## src/rtl/ghr_unit_pkg.sv

```systemverilog
// Shared types for the speculative global-history manager and its outstanding branch queue.
package ghr_unit_pkg;

    localparam int unsigned BH_SIZE  = 10;
    localparam int unsigned OBQ_SIZE = 16;
    localparam int unsigned TAG_W    = $clog2(OBQ_SIZE) + 1;

    typedef struct packed {
        logic [BH_SIZE-1:0] branch_history;
    } obq_row_t;

    typedef enum logic {
        NORMAL  = 1'b0,
        RECOVER = 1'b1
    } ghr_state_t;

endpackage

```

## src/rtl/ghr_unit_if.sv

```systemverilog
// Fetch / execute / OBQ-write-side signal bundle around ghr_unit.
interface ghr_unit_if;
    import ghr_unit_pkg::*;

    logic             br_valid;
    logic             br_taken;
    logic             br_ready;
    logic [TAG_W-1:0] br_tag;
    logic [BH_SIZE-1:0] ghr;
    logic             mispredict_en;
    logic [TAG_W-1:0] mispredict_tag;
    logic             retire_en;
    logic [TAG_W-1:0] obq_tail;
    logic             obq_bh_pred_valid;
    obq_row_t         obq_bh_pred;
    logic             obq_write_en;
    obq_row_t         obq_bh_row;
    logic             obq_clear_en;
    logic [TAG_W-1:0] obq_index;
    logic             obq_shift_en;
    logic [TAG_W-1:0] obq_shift_index;

    modport master (
        output br_valid, br_taken, mispredict_en, mispredict_tag, retire_en,
               obq_tail, obq_bh_pred_valid, obq_bh_pred,
        input  br_ready, br_tag, ghr, obq_write_en, obq_bh_row, obq_clear_en,
               obq_index, obq_shift_en, obq_shift_index
    );

    modport slave (
        input  br_valid, br_taken, mispredict_en, mispredict_tag, retire_en,
               obq_tail, obq_bh_pred_valid, obq_bh_pred,
        output br_ready, br_tag, ghr, obq_write_en, obq_bh_row, obq_clear_en,
               obq_index, obq_shift_en, obq_shift_index
    );

endinterface

```

## src/rtl/ghr_unit.sv

```systemverilog
// Speculative GHR: shifts predictions in, pushes history rows to the OBQ,
// truncates the OBQ on mispredict and reloads the GHR from the corrected row.
module ghr_unit #(
    parameter int unsigned BH_SIZE  = ghr_unit_pkg::BH_SIZE,
    parameter int unsigned OBQ_SIZE = ghr_unit_pkg::OBQ_SIZE
) (
    input  logic       clock,
    input  logic       reset,
    ghr_unit_if.slave  bus
);
    import ghr_unit_pkg::*;

    localparam int unsigned TAG_W = $clog2(OBQ_SIZE) + 1;

    ghr_state_t         state_q, state_d;
    logic [BH_SIZE-1:0] ghr_q, ghr_d;
    logic [BH_SIZE-1:0] ghr_push;
    logic [TAG_W-1:0]   eff_tail;
    logic               mispredict_take;
    logic               br_ready_c;
    logic               write_c;

    // A same-cycle retire frees the head slot before the push lands.
    always_comb begin
        eff_tail        = bus.obq_tail - TAG_W'(bus.retire_en);
        mispredict_take = bus.mispredict_en && (state_q == NORMAL)
                          && (bus.mispredict_tag < bus.obq_tail);
        br_ready_c      = reset && (state_q == NORMAL) && !mispredict_take
                          && (eff_tail < TAG_W'(OBQ_SIZE));
        write_c         = bus.br_valid && br_ready_c;
        ghr_push        = {bus.br_taken, ghr_q[BH_SIZE-1:1]};
    end

    always_comb begin
        state_d = state_q;
        ghr_d   = ghr_q;
        case (state_q)
            NORMAL: begin
                if (mispredict_take) state_d = RECOVER;
                if (write_c)         ghr_d   = ghr_push;
            end
            RECOVER: begin
                // OBQ youngest row already carries the flipped direction.
                state_d = NORMAL;
                if (bus.obq_bh_pred_valid) ghr_d = bus.obq_bh_pred.branch_history;
            end
            default: state_d = NORMAL;
        endcase
    end

    always_ff @(posedge clock or negedge reset) begin
        if (!reset) begin
            state_q <= NORMAL;
            ghr_q   <= '0;
        end else begin
            state_q <= state_d;
            ghr_q   <= ghr_d;
        end
    end

    assign bus.br_ready                  = br_ready_c;
    assign bus.br_tag                    = eff_tail;
    assign bus.ghr                       = ghr_q;
    assign bus.obq_write_en              = write_c;
    assign bus.obq_bh_row.branch_history = ghr_push;
    assign bus.obq_clear_en              = reset && mispredict_take;
    assign bus.obq_index                 = (reset && mispredict_take)
                                           ? bus.mispredict_tag + TAG_W'(1) : '0;
    assign bus.obq_shift_en              = reset && bus.retire_en;
    assign bus.obq_shift_index           = '0;

    // Protocol guards: never retire from an empty OBQ, never clear to an empty OBQ then shift.
    assert property (@(posedge clock) disable iff (!reset)
        !(bus.retire_en && (bus.obq_tail == '0)));
    assert property (@(posedge clock) disable iff (!reset)
        !(bus.retire_en && mispredict_take && (bus.mispredict_tag == '0)));

endmodule
```

## src/flat_wrapper.sv

```systemverilog
// flat-port wrapper written by rule: the top's interface ports become plain ports
module ghr_unit_flat import ghr_unit_pkg::*;
#(
    parameter int unsigned BH_SIZE  = ghr_unit_pkg::BH_SIZE,
    parameter int unsigned OBQ_SIZE = ghr_unit_pkg::OBQ_SIZE
)
  (clock, reset, bus_br_valid, bus_br_taken, bus_mispredict_en, bus_mispredict_tag, bus_retire_en, bus_obq_tail, bus_obq_bh_pred_valid, bus_obq_bh_pred, bus_br_ready, bus_br_tag, bus_ghr, bus_obq_write_en, bus_obq_bh_row, bus_obq_clear_en, bus_obq_index, bus_obq_shift_en, bus_obq_shift_index);
  ghr_unit_if bus_i ();
  input  logic clock;
  input  logic reset;
  input wire logic [$bits(bus_i.br_valid)-1:0] bus_br_valid;
  input wire logic [$bits(bus_i.br_taken)-1:0] bus_br_taken;
  input wire logic [$bits(bus_i.mispredict_en)-1:0] bus_mispredict_en;
  input wire logic [$bits(bus_i.mispredict_tag)-1:0] bus_mispredict_tag;
  input wire logic [$bits(bus_i.retire_en)-1:0] bus_retire_en;
  input wire logic [$bits(bus_i.obq_tail)-1:0] bus_obq_tail;
  input wire logic [$bits(bus_i.obq_bh_pred_valid)-1:0] bus_obq_bh_pred_valid;
  input wire logic [$bits(bus_i.obq_bh_pred)-1:0] bus_obq_bh_pred;
  output wire logic [$bits(bus_i.br_ready)-1:0] bus_br_ready;
  output wire logic [$bits(bus_i.br_tag)-1:0] bus_br_tag;
  output wire logic [$bits(bus_i.ghr)-1:0] bus_ghr;
  output wire logic [$bits(bus_i.obq_write_en)-1:0] bus_obq_write_en;
  output wire logic [$bits(bus_i.obq_bh_row)-1:0] bus_obq_bh_row;
  output wire logic [$bits(bus_i.obq_clear_en)-1:0] bus_obq_clear_en;
  output wire logic [$bits(bus_i.obq_index)-1:0] bus_obq_index;
  output wire logic [$bits(bus_i.obq_shift_en)-1:0] bus_obq_shift_en;
  output wire logic [$bits(bus_i.obq_shift_index)-1:0] bus_obq_shift_index;
  assign bus_i.br_valid = bus_br_valid;
  assign bus_i.br_taken = bus_br_taken;
  assign bus_i.mispredict_en = bus_mispredict_en;
  assign bus_i.mispredict_tag = bus_mispredict_tag;
  assign bus_i.retire_en = bus_retire_en;
  assign bus_i.obq_tail = bus_obq_tail;
  assign bus_i.obq_bh_pred_valid = bus_obq_bh_pred_valid;
  assign bus_i.obq_bh_pred = bus_obq_bh_pred;
  assign bus_br_ready = bus_i.br_ready;
  assign bus_br_tag = bus_i.br_tag;
  assign bus_ghr = bus_i.ghr;
  assign bus_obq_write_en = bus_i.obq_write_en;
  assign bus_obq_bh_row = bus_i.obq_bh_row;
  assign bus_obq_clear_en = bus_i.obq_clear_en;
  assign bus_obq_index = bus_i.obq_index;
  assign bus_obq_shift_en = bus_i.obq_shift_en;
  assign bus_obq_shift_index = bus_i.obq_shift_index;
  ghr_unit #(.BH_SIZE(BH_SIZE), .OBQ_SIZE(OBQ_SIZE)) u_core (.clock(clock), .reset(reset), .bus(bus_i));
endmodule
```

## config.mk

```make
export PLATFORM = ihp-sg13g2
export DESIGN_NAME = ghr_unit_flat
export DESIGN_NICKNAME = d
export VERILOG_FILES = /design/src/rtl/ghr_unit_pkg.sv /design/src/rtl/ghr_unit_if.sv /design/src/rtl/ghr_unit.sv /design/src/flat_wrapper.sv
export SDC_FILE = /design/constraint.sdc
export NUM_CORES = 1
export LEC_CHECK = 0
export BUFFER_PORTS_ARGS = -buffer_cell sg13g2_buf_2
export CAP_MARGIN = 5
export CELL_PAD_IN_SITES_DETAIL_PLACEMENT = 1
export CELL_PAD_IN_SITES_GLOBAL_PLACEMENT = 2
export CORE_MARGIN = 20
export CORE_UTILIZATION = 26
export CTS_CLUSTER_DIAMETER = 200
export DETAILED_ROUTE_END_ITERATION = 16
export GPL_TIMING_DRIVEN = 0
export PLACE_DENSITY = 0.89
export SYNTH_ARGS = -nofsm -noshare
export SYNTH_HDL_FRONTEND = slang
export SYNTH_SLANG_ARGS = --single-unit
```

## constraint.sdc

```tcl
create_clock -name clock -period 4.4 [get_ports clock]
set_input_delay 1.1 -clock clock [delete_from_list [all_inputs] [get_ports clock]]
set_output_delay 1.1 -clock clock [all_outputs]
set_load 0.03 [all_outputs]
```

-- Yosys cells after proc, flatten, opt, wreduce, memory -nomap -nowiden
Cells that the tools add are included.
- bitwise operators: 1
- order comparisons: 2
- reductions and logical operators: 10
- shifts and indexed selects: 0
- multiplexer cells: 6
- eq/ne operators: 2
- $mul: 0
- divide/modulo/power cells: 0
- add/subtract/negate cells: 2
- operator list (operator ; count):
    10-bit two-way mux ; 2
    10-bit case mux with 2 select lines ; 1
    1-bit logical AND ; 8
    5-bit by 1-bit adder with 5-bit output (second input constant) ; 1
    5-bit < comparator ; 1
    5-bit < comparator (second input constant) ; 1
    5-bit two-way mux ; 1
    5-bit by 1-bit subtractor with 5-bit output ; 1
    2-bit inequality test (second input constant) ; 2
    1-bit case mux with 2 select lines ; 1
    2-bit AND reduction ; 1
    1-bit logical NOT ; 1
    1-bit two-way mux ; 1
    1-bit inverter ; 1
- word-level logic and storage cells: 25
- input port bits: 27
- register bits after elaboration: 11
- RAM bits: 0
- bits in latches: 0
- memories: 0
- bits in read-only memories: 0
- output and inout port bits: 39

-- Longest topological paths before layout
Gate-level depths: netlist (run 1).
- depth in word-level cells: 9
- mapped depth: 7
- depth with buffers taken out: 7

-- Least setup slack after synthesis (run 1)
No wires, ideal clock.
- path kind: input-to-output
- start point: input port bus_obq_tail[0]
- end point: output port bus_br_ready
- cell stages on the path: 4
- path buffers: 0
- arrival time: 2082 ps
- path slack: 1218 ps
- required time: 3300 ps
- cells stage by stage: nand2b_1 -> nor4_2 -> xor2_1 -> nor4_1
- elaborated cells between the ends (all ways): 7
- those cells by class: add/sub: 1; order compare: 2; reduce/logical: 4
- RTL lines (item ; line ; text):
    from (decl) ; flat_wrapper.sv:16 ; input wire logic [$bits(bus_i.obq_tail)-1:0] bus_obq_tail;
    5-bit by 1-bit subtractor with 5-bit output ; ghr_unit.sv:25 ; eff_tail = bus.obq_tail - TAG_W'(bus.retire_en);
    named net bus_br_tag[4] ; flat_wrapper.sv:20 ; output wire logic [$bits(bus_i.br_tag)-1:0] bus_br_tag;
    5-bit < comparator ; ghr_unit.sv:29 ; && (eff_tail < TAG_W'(OBQ_SIZE));
    1-bit logical AND ; ghr_unit.sv:29 ;
    to (decl) ; flat_wrapper.sv:19 ; output wire logic [$bits(bus_i.br_ready)-1:0] bus_br_ready;
The timed path passes the listed nets, and every way through them passes these cells.

-- Worst setup path after layout (run 1)
- start point: input port bus_mispredict_tag[0]
- end point: output port bus_obq_index[0]
- cells in the longest elaborated chain, start to end: 4
- elaborated cells between the ends (all ways): 5
- those cells by class: add/sub: 1; order compare: 1; mux: 1; reduce/logical: 2
- ends and longest elaborated chain (item ; line ; text):
    from (decl) ; flat_wrapper.sv:14 ; input wire logic [$bits(bus_i.mispredict_tag)-1:0] bus_mispredict_tag;
    5-bit < comparator ; ghr_unit.sv:27 ; && (bus.mispredict_tag < bus.obq_tail);
    1-bit logical AND ; ghr_unit.sv:27 ;
    1-bit logical AND ; ghr_unit.sv:67 ; assign bus.obq_index = (reset && mispredict_take)
    5-bit two-way mux * ; ghr_unit.sv:68 ; ? bus.mispredict_tag + TAG_W'(1) : '0;
    to (decl) ; flat_wrapper.sv:25 ; output wire logic [$bits(bus_i.obq_index)-1:0] bus_obq_index;
Mark *: on every way between the ends. The rest lies on a longest branch, timed or not.

==> results of run 1 <==
==> cell type report <==
class	instances	area, um2
Multi-Input combinational cell	58	769
Fill cell	420	3270
Timing Repair Buffer	64	573
Sequential cell	11	539
Inverter	7	38.1
Clock inverter	1	5.44
Clock buffer	3	43.5
Buffer	17	140
Tie cell	5	36.3
==> worst max-delay path by stage <==
stage,startpoint,to,slack [ns],cells past startpoint
2_1_floorplan,bus_obq_tail[0],bus_br_ready,1.22,4
3_3_place_gp,bus_mispredict_tag[0],bus_obq_index[3],1.10,9
3_5_place_dp,bus_mispredict_tag[0],bus_obq_index[0],1.05,9
4_1_cts,bus_mispredict_tag[0],bus_obq_index[0],1.05,9
5_1_grt,bus_mispredict_tag[0],bus_obq_index[2],0.93,9
6_report,bus_mispredict_tag[0],bus_obq_index[0],1.06,9
==> metal layers <==
layer	share of wire, %	vias up	wire length (um)
Metal3	50	4	2290
Metal1	-	452	-
Metal2	50	375	2300
Metal5	0	-	0
Metal4	0.35	0	16
==> cells by family (layout without fill, tap and decap cells) <==
logic type	count (synthesis)	after routing
AO/OA/AOI/OAI	6	6
flip-flops	11	11
XOR/XNOR	8	8
multiplexers	20	20
AND/OR/NAND/NOR	24	24
other	1	5
buffers and inverters	24	92
==> synth_stat cells <==
master    instances
mux2_1           20
buf_1            16
dfrbpq_1         11
inv_1             7
nor2_1            6
nand2b_1          5
xor2_1            5
nand2_1           3
xnor2_1           3
a221oi_1          2
and2_1            2
nor3_1            2
o21ai_1           2
a21oi_1           1
a22oi_1           1
buf_8             1
nand3_1           1
nand4_1           1
nor2b_1           1
nor4_1            1
nor4_2            1
or4_1             1
tielo             1
==> flip-flops by register name, summed over array words and instances, names as in the netlist <==
signal,flops
u_core.bus.ghr,10
u_core.state_q,1
==> placed cells by master (no fill, tap or decap), drive strengths merged, types with 2 or more instances in the layout <==
cell type,n
a221oi,2
and2,2
buf,84
dfrbpq,11
inv,8
mux2,20
nand2,3
nand2b,5
nor2,6
nor3,2
nor4,2
o21ai,2
tielo,5
xnor2,3
xor2,5
==> power breakdown <==
group	switching, W	internal (W)
Combinational	0.000143	0.000110
Clock	0.0000227	0.0000258
Sequential	0.0000249	0.000194
==> metrics by stage <==
| step | setup slack, ns | util, % | hold WS (ns) |
|---|---|---|---|
| floorplan | 1.22 | - | 0.394 |
| global placement | 1.10 | 38.2 | 0.310 |
| detailed placement | 1.05 | 38.7 | 0.316 |
| CTS | 1.05 | 39.6 | 0.329 |
| global route | 0.932 | 39.6 | 0.348 |
| finish | 1.06 | 39.6 | 0.324 |
==> critical path: stages <==
cell      delay [ns]
buf_2           0.09
nand2b_1        0.11
a221oi_1        0.15
a221oi_1        0.10
or4_1           0.23
inv_1           0.06
nand2_1         0.15
nor2_1          0.10
buf_2           0.14
==> impl_results.md, run 1 <==
* Fraction of the cycle the final worst path needs at 75.9%
* # resized after CTS at 0
* Leading area contributor after synthesis: dfrbpq_1
* Tmin final at 3.34 ns
* Drt drc at 0
* GP Congestion at 0.598
* Number of synthesized register bits at 11
* Global routing usage on Metal4 at 0%
* Reg2reg end: u_core.bus.ghr[2]
* Compound-Gate Fraction of Synth Area at 4.49%
* Outcome: finished, final reports clean
* WHS Path Cells at 1
* Die Area at 13400 um2
* Synth area leaders: dfrbpq_1 36%, mux2_1 24%, buf_1 7.8%, xor2_1 4.9%, nand2b_1 3.0%
* Synthesized area per cell at 15.9 um2
* Fmax achieved at 300 MHz
* Congestion Overflow GR at 0
* Number of global-route vias before repair at 861
* Routed WL at 4600 um
* Worst-Skew Late Latency at 0.17 ns
* Pin count of the biggest net entering global routing at 9
* Max Slew Vio Count at 0
* Synthesized cell area at 1490 um2
* ANT nets after route at 0
* Total CTS buffers at 3
* WHS Endpoint: u_core.bus.ghr[0]
* Wire length per cell at 27.7 um
* Relative slew slack at 90.0%
* Rows at 19
* Metal2 usage at 11.0%
* Initial core utilization at 27.6%
* H-tree Lvls at 1
* CTS tree: done
* Tightest Pin Transition at 0.251 ns
* DR vias at 831
* GR Util All Layers at 4.56%
* Post-CTS Setup Bufs at 0
* Chip width at 116 um
* RSZ-0062 raised after global routing: false
* GR Util Metal3 at 7.69%
* Placed wire-length estimate at 4040 um
* Initial DRC count at 36
* Initial antenna violation count at 0
* Die Height at 116 um
* Core ar. at 5410 um2
* Ports at 66
* First-pass GRT wire length at 6700 um
* Setup TNS at 0 ns
* Placed Area at 2100 um2
* Post-Syn Instances at 94
* Tap Cells at 0
* Buffers on Ports at 60
* CP Capture Type: output pin
* Pwr Total at 0.000520 W
* Post-Place Cells at 162
* Clock sinks at 11
* Arrival @ worst endpoint at 2.24 ns
* Reg2reg start: u_core.state_q
* Worst-path clk slew at 0.04 ns
* Mux cell area share after synthesis at 24.3%
* Yosys Warn Count at 1
* Detailed-route vias per instance at 5.01
* Worst Path Required at 3.30 ns
* Critical path class: in -> out
* R2R cell count at 5
* Non-filler cells, final at 166
* CTS Hold Buffers Added at 0
* Root Driver: buf_4
* Worst min-delay path startpoint: u_core.bus.ghr[0]
* MaxCap Viol Count at 0
* DR pass1 iterations at 2
* Design area at 2140 um2
* Post-synthesis sequential area ratio at 36.1%
* Final Hold Fails at 0
* Synth cell types at 23
* Largest family of logic cells by synthesized area: multiplexers
* Gr busiest metal: Metal2
* Power density cells at 243 nW/um2
* Share of layout cells above drive strength 1 at 39.2%
* Clk buf depth at 2
* Area Overhead vs Synth at 43.6%
* Skew final at 0.000919 ns
* VDD IR max at 507 uV
* R2R Setup Slk at 3.14 ns
* XOR/XNOR share of the synthesized area at 7.78%
* Yosys top cell area share at 36.1%
* Worst Path Max Fanout at 6
* Simple-gate share of the synthesized area at 14.9%
* NumNets Final at 194
* Max-fanout violation count at 0
* Endpoints failing setup at 0
* Ant. Diodes at 0
* HP Class: reg -> reg
* Leak at 199 nW
* Setup crit start kind: input pin
Note: power is estimated with default switching activity, not from simulation.
==> run 2: changes to the inputs <==
--- a/config.mk
+++ b/config.mk
@@ -10,11 +10,11 @@
 export CELL_PAD_IN_SITES_DETAIL_PLACEMENT = 1
 export CELL_PAD_IN_SITES_GLOBAL_PLACEMENT = 2
 export CORE_MARGIN = 20
-export CORE_UTILIZATION = 26
+export CORE_UTILIZATION = 24
 export CTS_CLUSTER_DIAMETER = 200
 export DETAILED_ROUTE_END_ITERATION = 16
 export GPL_TIMING_DRIVEN = 0
-export PLACE_DENSITY = 0.89
+export PLACE_DENSITY = 0.83
 export SYNTH_ARGS = -nofsm -noshare
 export SYNTH_HDL_FRONTEND = slang
 export SYNTH_SLANG_ARGS = --single-unit
==> constraint.sdc (replaced) <==
create_clock -name clock -period 3.1 [get_ports clock]
set_input_delay 0.775 -clock clock [delete_from_list [all_inputs] [get_ports clock]]
set_output_delay 0.775 -clock clock [all_outputs]
set_load 0.03 [all_outputs]
==> run 2 against run 1 <==
Setup slack lost 0.69 ns; hold slack lost 0.0012 ns; critical path type unchanged; largest cell class unchanged; wire length shrank 2.2%; combinational power grew 41%.
==> impl_results.md, run 2 (synthesis results as in run 1) <==
* NumNets Final at 194 (unchanged)
* Metal2 wire length at 1960 um (-15%)
* Largest register FFs at 10 (unchanged)
* First-pass GRT wire length at 6470 um (-3.4%)
* Crit-path leading delay family: simple AND/OR/NAND/NOR gates
* Sw Share at 36.3% (-0.25 points)
* CTS Hold Buffers Added at 0 (unchanged)
* Total CTS buffers at 3 (unchanged)
* Routed wl Metal3 at 2530 um (+11%)
* DR pass1 iterations at 3 (+1)
* Arrival @ worst endpoint at 1.96 ns (-0.28 ns)
* ANT nets after route at 0 (unchanged)
* CTS tree: done
* Buffers on Ports at 60 (unchanged)
* Tightest Pin Transition at 0.228 ns (-0.0238 ns)
* Buf/Inv on CP at 3 (unchanged)
* Number of global-route vias before repair at 924 (+7.3%)
* H-tree Lvls at 1 (unchanged)
* Cells along the critical path: buf_2 > nand2b_1 > a221oi_1 > a221oi_1 > or4_1 > inv_1 > nand2_1 > nor2_1 > buf_2
* Metal4 routed WL at 7 um (-56%)
* GP Congestion at 0.594 (-0.57%)
* Initial core utilization at 25.1% (-2.5 points)
* Hold slack final at 0.323 ns (-0.00120 ns)
* Power density cells at 343 nW/um2 (+41%)
* Max-fanout violation count at 0 (unchanged)
* Commonest non-fill, non-tap cell in the layout: buf_2
* Combinational power share at 48.5% (about the same)
* Relative slew slack at 90.9% (+0.95 points)
* Area of the multi-input gates at 769 um2 (unchanged)
* Clk buf depth at 2 (unchanged)
* Die Area at 14100 um2 (+5.4%)
* Routed WL at 4500 um (-2.2%)
* Chip width at 119 um (+2.7%)
* Worst-path clk slew at 0.04 ns (about the same)
* Endpoints failing setup at 0 (unchanged)
* Max Used Layer: Metal4
* Fin util at 36.0% (-3.6 points)
* P_sw at 0.000267 W (+40%)
* Drt drc at 0 (unchanged)
* Setup crit start kind: input pin
* Leak at 233 nW (+17%)
* Wire length per cell at 27.1 um (-2.2%)
* Commonest cells after routing, fill and taps aside: 60 x buf_2, 20 x buf_1, 20 x mux2_1
* Sequential cell area at 539 um2 (unchanged)
* Tmin final at 2.73 ns
* Worst Path Required at 2.32 ns (-0.98 ns)
* DR vias at 843 (+1.4%)
* # resized after CTS at 0 (unchanged)
* Critical path class: in -> out
* Core ar. at 5950 um2 (+10%)
* Max Slew Vio Count at 0 (unchanged)
* Fillers at 466 (+11%)
* Fraction of the cycle the final worst path needs at 88.1%
* Congestion Overflow GR at 0 (unchanged)
* Post-CTS Setup Bufs at 0 (unchanged)
* Outcome: finished, final reports clean
* Initial antenna violation count at 0 (unchanged)
* Seq pwr share at 42.3% (about the same)
* Ant. Diodes at 0 (unchanged)
* Setup TNS at 0 ns (unchanged)
* CP Capture Type: output pin
* Worst Path Max Fanout at 6 (unchanged)
* Share of layout cells above drive strength 1 at 39.2% (unchanged)
* Detailed-route vias per instance at 5.08 (+1.4%)
* Die Height at 119 um (+2.7%)
* MaxCap Viol Count at 0 (unchanged)
* Root Driver: buf_4
* Non-filler cells, final at 166 (unchanged)
* RSZ-0062 raised after global routing: false
* Skew final at 0.00177 ns (+0.000852 ns)
* Fmax achieved at 366 MHz
* CP max-delay cell: or4_1
* Rows at 20 (+1)
* GR Util All Layers at 4.23% (-0.33 points)
* Post-Place Cells at 162 (unchanged)
* Tap Cells at 0 (unchanged)
* Int Pwr at 0.000468 W (+42%)
* Clock sinks at 11 (unchanged)
* Area Overhead vs Synth at 43.6% (unchanged)
* Placed wire-length estimate at 3940 um (-2.4%)
* Ports at 66 (unchanged)
* Initial DRC count at 50 (+39%)
* Final Hold Fails at 0 (unchanged)
* Clock network fraction of total power at 9.3% (about the same)
* Pwr Total at 0.000736 W (+41%)
* VDD IR max at 1030 uV (+100%)
* Worst-Skew Late Latency at 0.17 ns (about the same)
* Crit path largest cell delay at 0.23 ns (about the same)
* HP Class: reg -> reg
* Pin count of the biggest net entering global routing at 9 (unchanged)
==> run 2: cell type report <==
class	instances	share of cell area (%)
clock buffers	3	2.03
tie cells	5	1.69
repair buffers	64	26.7
plain buffers	17	6.51
clock inverters	1	0.254
flip-flops and latches	11	25.1
multi-input cells	58	35.9
inverters	7	1.78
==> run 2: stage by stage <==
step	instance area [um2]	setup WS, ns
after CTS	2140	0.381
after global placement	2070	0.450
after global routing	2140	0.321
after floorplan	1520	0.568
final	2140	0.370
after detailed placement	2100	0.381
==> run 2: routing by layer <==
layer	vias to the layer above	global-route usage, %
Metal1	450	-
Metal2	391	8.79
Metal3	2	8.16
Metal4	0	0
Metal5	-	0
==> run 2: path summary, 6_finish.rpt <==
check                                 startpoint                 to  slack, ns  cells after the start
max                        bus_mispredict_tag[0]   bus_obq_index[2]       0.37                      9
min                            u_core.bus.ghr[0]  u_core.bus.ghr[0]       0.32                      1
max reg2reg                       u_core.state_q  u_core.bus.ghr[3]       1.87                      5
min reg2reg                    u_core.bus.ghr[0]  u_core.bus.ghr[0]       0.32                      1
max in group asynchronous                  reset  u_core.bus.ghr[9]       2.07                      2
min in group asynchronous                  reset  u_core.bus.ghr[6]       0.99                      2
==> run 2: power groups by stage <==
stage               clock (W)  sequential, W  combinational, W
floorplan                   0       0.000361          0.000174
global placement            0       0.000313          0.000356
detailed placement          0       0.000315          0.000361
CTS                 0.0000681       0.000313          0.000363
global route        0.0000737       0.000319          0.000378
finish              0.0000683       0.000311          0.000356
==> run 2: worst reg2reg max path, stage by stage, from the launching register on <==
cell      delay (ns)
dfrbpq_1        0.22
or4_1           0.25
a22oi_1         0.13
buf_8           0.11
buf_1           0.20
mux2_1          0.22
==> run 3: changes to the inputs <==
--- a/config.mk
+++ b/config.mk
@@ -5,16 +5,17 @@
 export SDC_FILE = /design/constraint.sdc
 export NUM_CORES = 1
 export LEC_CHECK = 0
+export ABC_AREA = 1
 export BUFFER_PORTS_ARGS = -buffer_cell sg13g2_buf_2
 export CAP_MARGIN = 5
 export CELL_PAD_IN_SITES_DETAIL_PLACEMENT = 1
 export CELL_PAD_IN_SITES_GLOBAL_PLACEMENT = 2
 export CORE_MARGIN = 20
-export CORE_UTILIZATION = 24
+export CORE_UTILIZATION = 23
 export CTS_CLUSTER_DIAMETER = 200
 export DETAILED_ROUTE_END_ITERATION = 16
 export GPL_TIMING_DRIVEN = 0
-export PLACE_DENSITY = 0.83
+export PLACE_DENSITY = 0.82
 export SYNTH_ARGS = -nofsm -noshare
 export SYNTH_HDL_FRONTEND = slang
 export SYNTH_SLANG_ARGS = --single-unit
==> run 3 against run 2 <==
Via count grew 14%; area after synthesis grew 7.8%; synthesized cell count grew 38%; combinational power shrank 14%; flip-flop and latch count is the same; clock skew is essentially flat; wire length grew 5.3%; count of clock-buffer cells in the layout is the same; first-iteration DRC count shrank 10%; largest power group unchanged.
==> impl_results.md, run 3 <==
* GR Util All Layers at 4.19% (-0.043 points)
* NumNets Final at 232 (+20%)
* ANT nets after route at 0 (unchanged)
* Initial DRC count at 45 (-10%)
* Pin count of the biggest net entering global routing at 9 (unchanged)
* Synth area leaders: dfrbpq_1 33%, nand2_1 14%, mux2_1 11%, buf_1 7.2%, nand3_1 6.8%
* R2R cell count at 8 (+3)
* # resized after CTS at 0 (unchanged)
* Number of global-route vias before repair at 1071 (+16%)
* Clk buf depth at 2 (unchanged)
* Count leader, synth: nand2_1
* Reg2reg end: u_core.bus.ghr[0]
* Die Area at 15300 um2 (+8.2%)
* Outcome: finished, final reports clean
* Drt drc at 0 (unchanged)
* RSZ-0062 raised after global routing: false
* Skew final at 0.00174 ns (-0.0000279 ns)
* Clock sinks at 11 (unchanged)
* Final Hold Fails at 0 (unchanged)
* Post-synthesis sequential area ratio at 33.5% (-2.6 points)
* Yosys Warn Count at 1 (unchanged)
* Sw Share at 36.3% (about the same)
* Synthesized cell area at 1610 um2 (+7.8%)
* Synthesized area per cell at 12.4 um2 (-22%)
* Tap Cells at 0 (unchanged)
* Setup crit start kind: input pin
* Die Height at 124 um (+4.0%)
* CTS tree: done
* Worst Path Max Fanout at 8 (+2)
* Fraction of the cycle the final worst path needs at 88.3% (+0.21 points)
* Max Slew Vio Count at 0 (unchanged)
* MaxCap Viol Count at 0 (unchanged)
* Max-fanout violation count at 0 (unchanged)
* Mux cell area share after synthesis at 11.3% (-13 points)
* Placed wire-length estimate at 4170 um (+5.6%)
* Worst Path Required at 2.32 ns (about the same)
* Share of layout cells above drive strength 1 at 34.8% (-4.4 points)
* Worst min-delay path startpoint: u_core.bus.ghr[0]
* Worst-Skew Late Latency at 0.17 ns (about the same)
* Area Overhead vs Synth at 41.4%
* DR vias at 958 (+14%)
* Ports at 66 (unchanged)
* Seq pwr share at 43.7% (+1.4 points)
* Leak at 256 nW (+9.8%)
* Commonest cells in the synthesized netlist: 31 x nand2_1, 16 x buf_1, 14 x inv_1
* Initial core utilization at 24.4% (-0.68 points)
* Routed WL at 4740 um (+5.3%)
* CP Capture Type: output pin
* Pre-CTS setup slack at 0.326 ns (-0.0550 ns)
* Critical path class: in -> out
* Chip width at 124 um (+4.0%)
* WHS Endpoint: u_core.bus.ghr[0]
* Clock network fraction of total power at 10.5% (+1.2 points)
* Combinational power share at 45.8% (-2.7 points)
* Yosys top cell area share at 33.5% (-2.6 points)
* Root Driver: buf_4
* Relative slew slack at 90.4% (-0.54 points)
* Synth Flop Type: dfrbpq_1
* Compound-Gate Fraction of Synth Area at 3.04% (-1.5 points)
* Congestion Overflow GR at 0 (unchanged)
* Detailed-route vias per instance at 4.70 (-7.5%)
* DR pass1 iterations at 2 (-1)
* WHS Path Cells at 2 (+1)
* Leading area contributor after synthesis: dfrbpq_1
* Total CTS buffers at 3 (unchanged)
* R2R Setup Slk at 1.96 ns (+0.09 ns)
* Simple-gate share of the synthesized area at 34.0% (+19 points)
* GP Congestion at 0.565 (-5.0%)
* Final WS setup at 0.363 ns (-0.00655 ns)
* Largest register FFs at 10 (unchanged)
* Pwr Total at 0.000665 W (-9.6%)
* Tightest Pin Transition at 0.241 ns (+0.0134 ns)
* First-pass GRT wire length at 7160 um (+11%)
* Int Pwr at 0.000423 W (-9.7%)
* Power density cells at 292 nW/um2 (-15%)
* Placed Area at 2230 um2 (+6.2%)
* XOR/XNOR share of the synthesized area at 2.71% (-5.1 points)
* CTS Hold Buffers Added at 0 (unchanged)
* Tmin final at 2.74 ns (+0.00656 ns)
* Commonest cells after routing, fill and taps aside: 60 x buf_2, 31 x nand2_1, 22 x buf_1
* P_sw at 0.000242 W (-9.6%)
* Design area at 2280 um2 (+6.1%)
* Initial antenna violation count at 0 (unchanged)
* Post-Syn Instances at 130 (+38%)
* Synth cell types at 23 (unchanged)
* H-tree Lvls at 1 (unchanged)
* Fmax achieved at 365 MHz (-0.24%)
* VDD IR max at 998 uV (-3.1%)
* Wire length per cell at 23.2 um (-14%)
* Endpoints failing setup at 0 (unchanged)
* Worst-path clk slew at 0.04 ns (about the same)
* Number of synthesized register bits at 11 (unchanged)
* HP Class: reg -> reg
* Post-CTS Setup Bufs at 0 (unchanged)
* Ant. Diodes at 0 (unchanged)
* Arrival @ worst endpoint at 1.96 ns (about the same)
* Largest family of logic cells by synthesized area: simple AND/OR/NAND/NOR gates
* Commonest non-fill, non-tap cell in the layout: buf_2
* Buffers on Ports at 60 (unchanged)
* Hold slack final at 0.309 ns (-0.0141 ns)
* Core ar. at 6590 um2 (+11%)
* Reg2reg start: u_core.state_q
* Rows at 21 (+5.0%)
* Setup TNS at 0 ns (unchanged)
run 3: cell types whose count changed after synthesis, moves of 2 or more:
cell      before  now
nand2_1        3   31
nand3_1        1   12
mux2_1        20   10
inv_1          7   14
nor2_1         6   12
xor2_1         5    1
nand2b_1       5    2
a21oi_1        1    3
a221oi_1       2    0
nand2_2        0    2
o21ai_1        2    0
run 3: power groups by stage:
stage          combinational, W  sequential [W]  clock (W)
4_1_cts                0.000310        0.000292  0.0000704
5_1_grt                0.000327        0.000296  0.0000748
3_3_place_gp           0.000303        0.000294          0
6_report               0.000305        0.000291  0.0000696
2_1_floorplan          0.000149        0.000333          0
3_5_place_dp           0.000308        0.000294          0
run 3: how the worst max path moves through the flow:
stage                    startpoint          endpoint  cells after the start  slack, ns
floorplan           bus_obq_tail[2]  bus_obq_index[1]                     10       0.48
global placement      bus_retire_en  bus_obq_write_en                     11       0.50
detailed placement    bus_retire_en  bus_obq_write_en                     12       0.33
CTS                   bus_retire_en  bus_obq_write_en                     12       0.32
global route          bus_retire_en  bus_obq_write_en                     12       0.20
finish                bus_retire_en  bus_obq_write_en                     12       0.36
run 3: layer usage:
metal	wire length (um)	vias to the layer above	GRT usage, %
Metal5	0	-	0
Metal4	5	0	0
Metal3	2590	2	8.04
Metal2	2150	409	8.72
Metal1	-	547	-
run 3: area by class of cell:
cell class	instances	area [um2]
Multi-Input combinational cell	85	822
Sequential cell	11	539
Clock buffer	3	43.5
Buffer	18	154
Inverter	15	87.1
Clock inverter	1	5.44
Fill cell	540	4320
Timing Repair Buffer	66	588
Tie cell	5	36.3
run 3: logic make-up (layout without fill, tap and decap cells):
group	Yosys count	in the layout
muxes	10	10
xor gates and xnor gates	3	3
buffers and inverters	33	103
and+or+nand+nor	67	67
other	1	5
DFF	11	11
AOI/OAI and AO/OA	5	5
run 3: stage by stage:
step,util (%),std cells
global route,34.5,204
floorplan,-,134
detailed placement,33.8,200
finish,34.5,204
global placement,33.1,194
CTS,34.5,204
run 3: critical path: stages:
cell and delay, ns:
buf_2 0.09, inv_4 0.03, nor3_2 0.15, nand3_1 0.14, nand2_1 0.07, nand2_2 0.06
nor2b_2 0.06, nand3_1 0.15, buf_4 0.13, buf_1 0.15, inv_1 0.06, buf_2 0.12
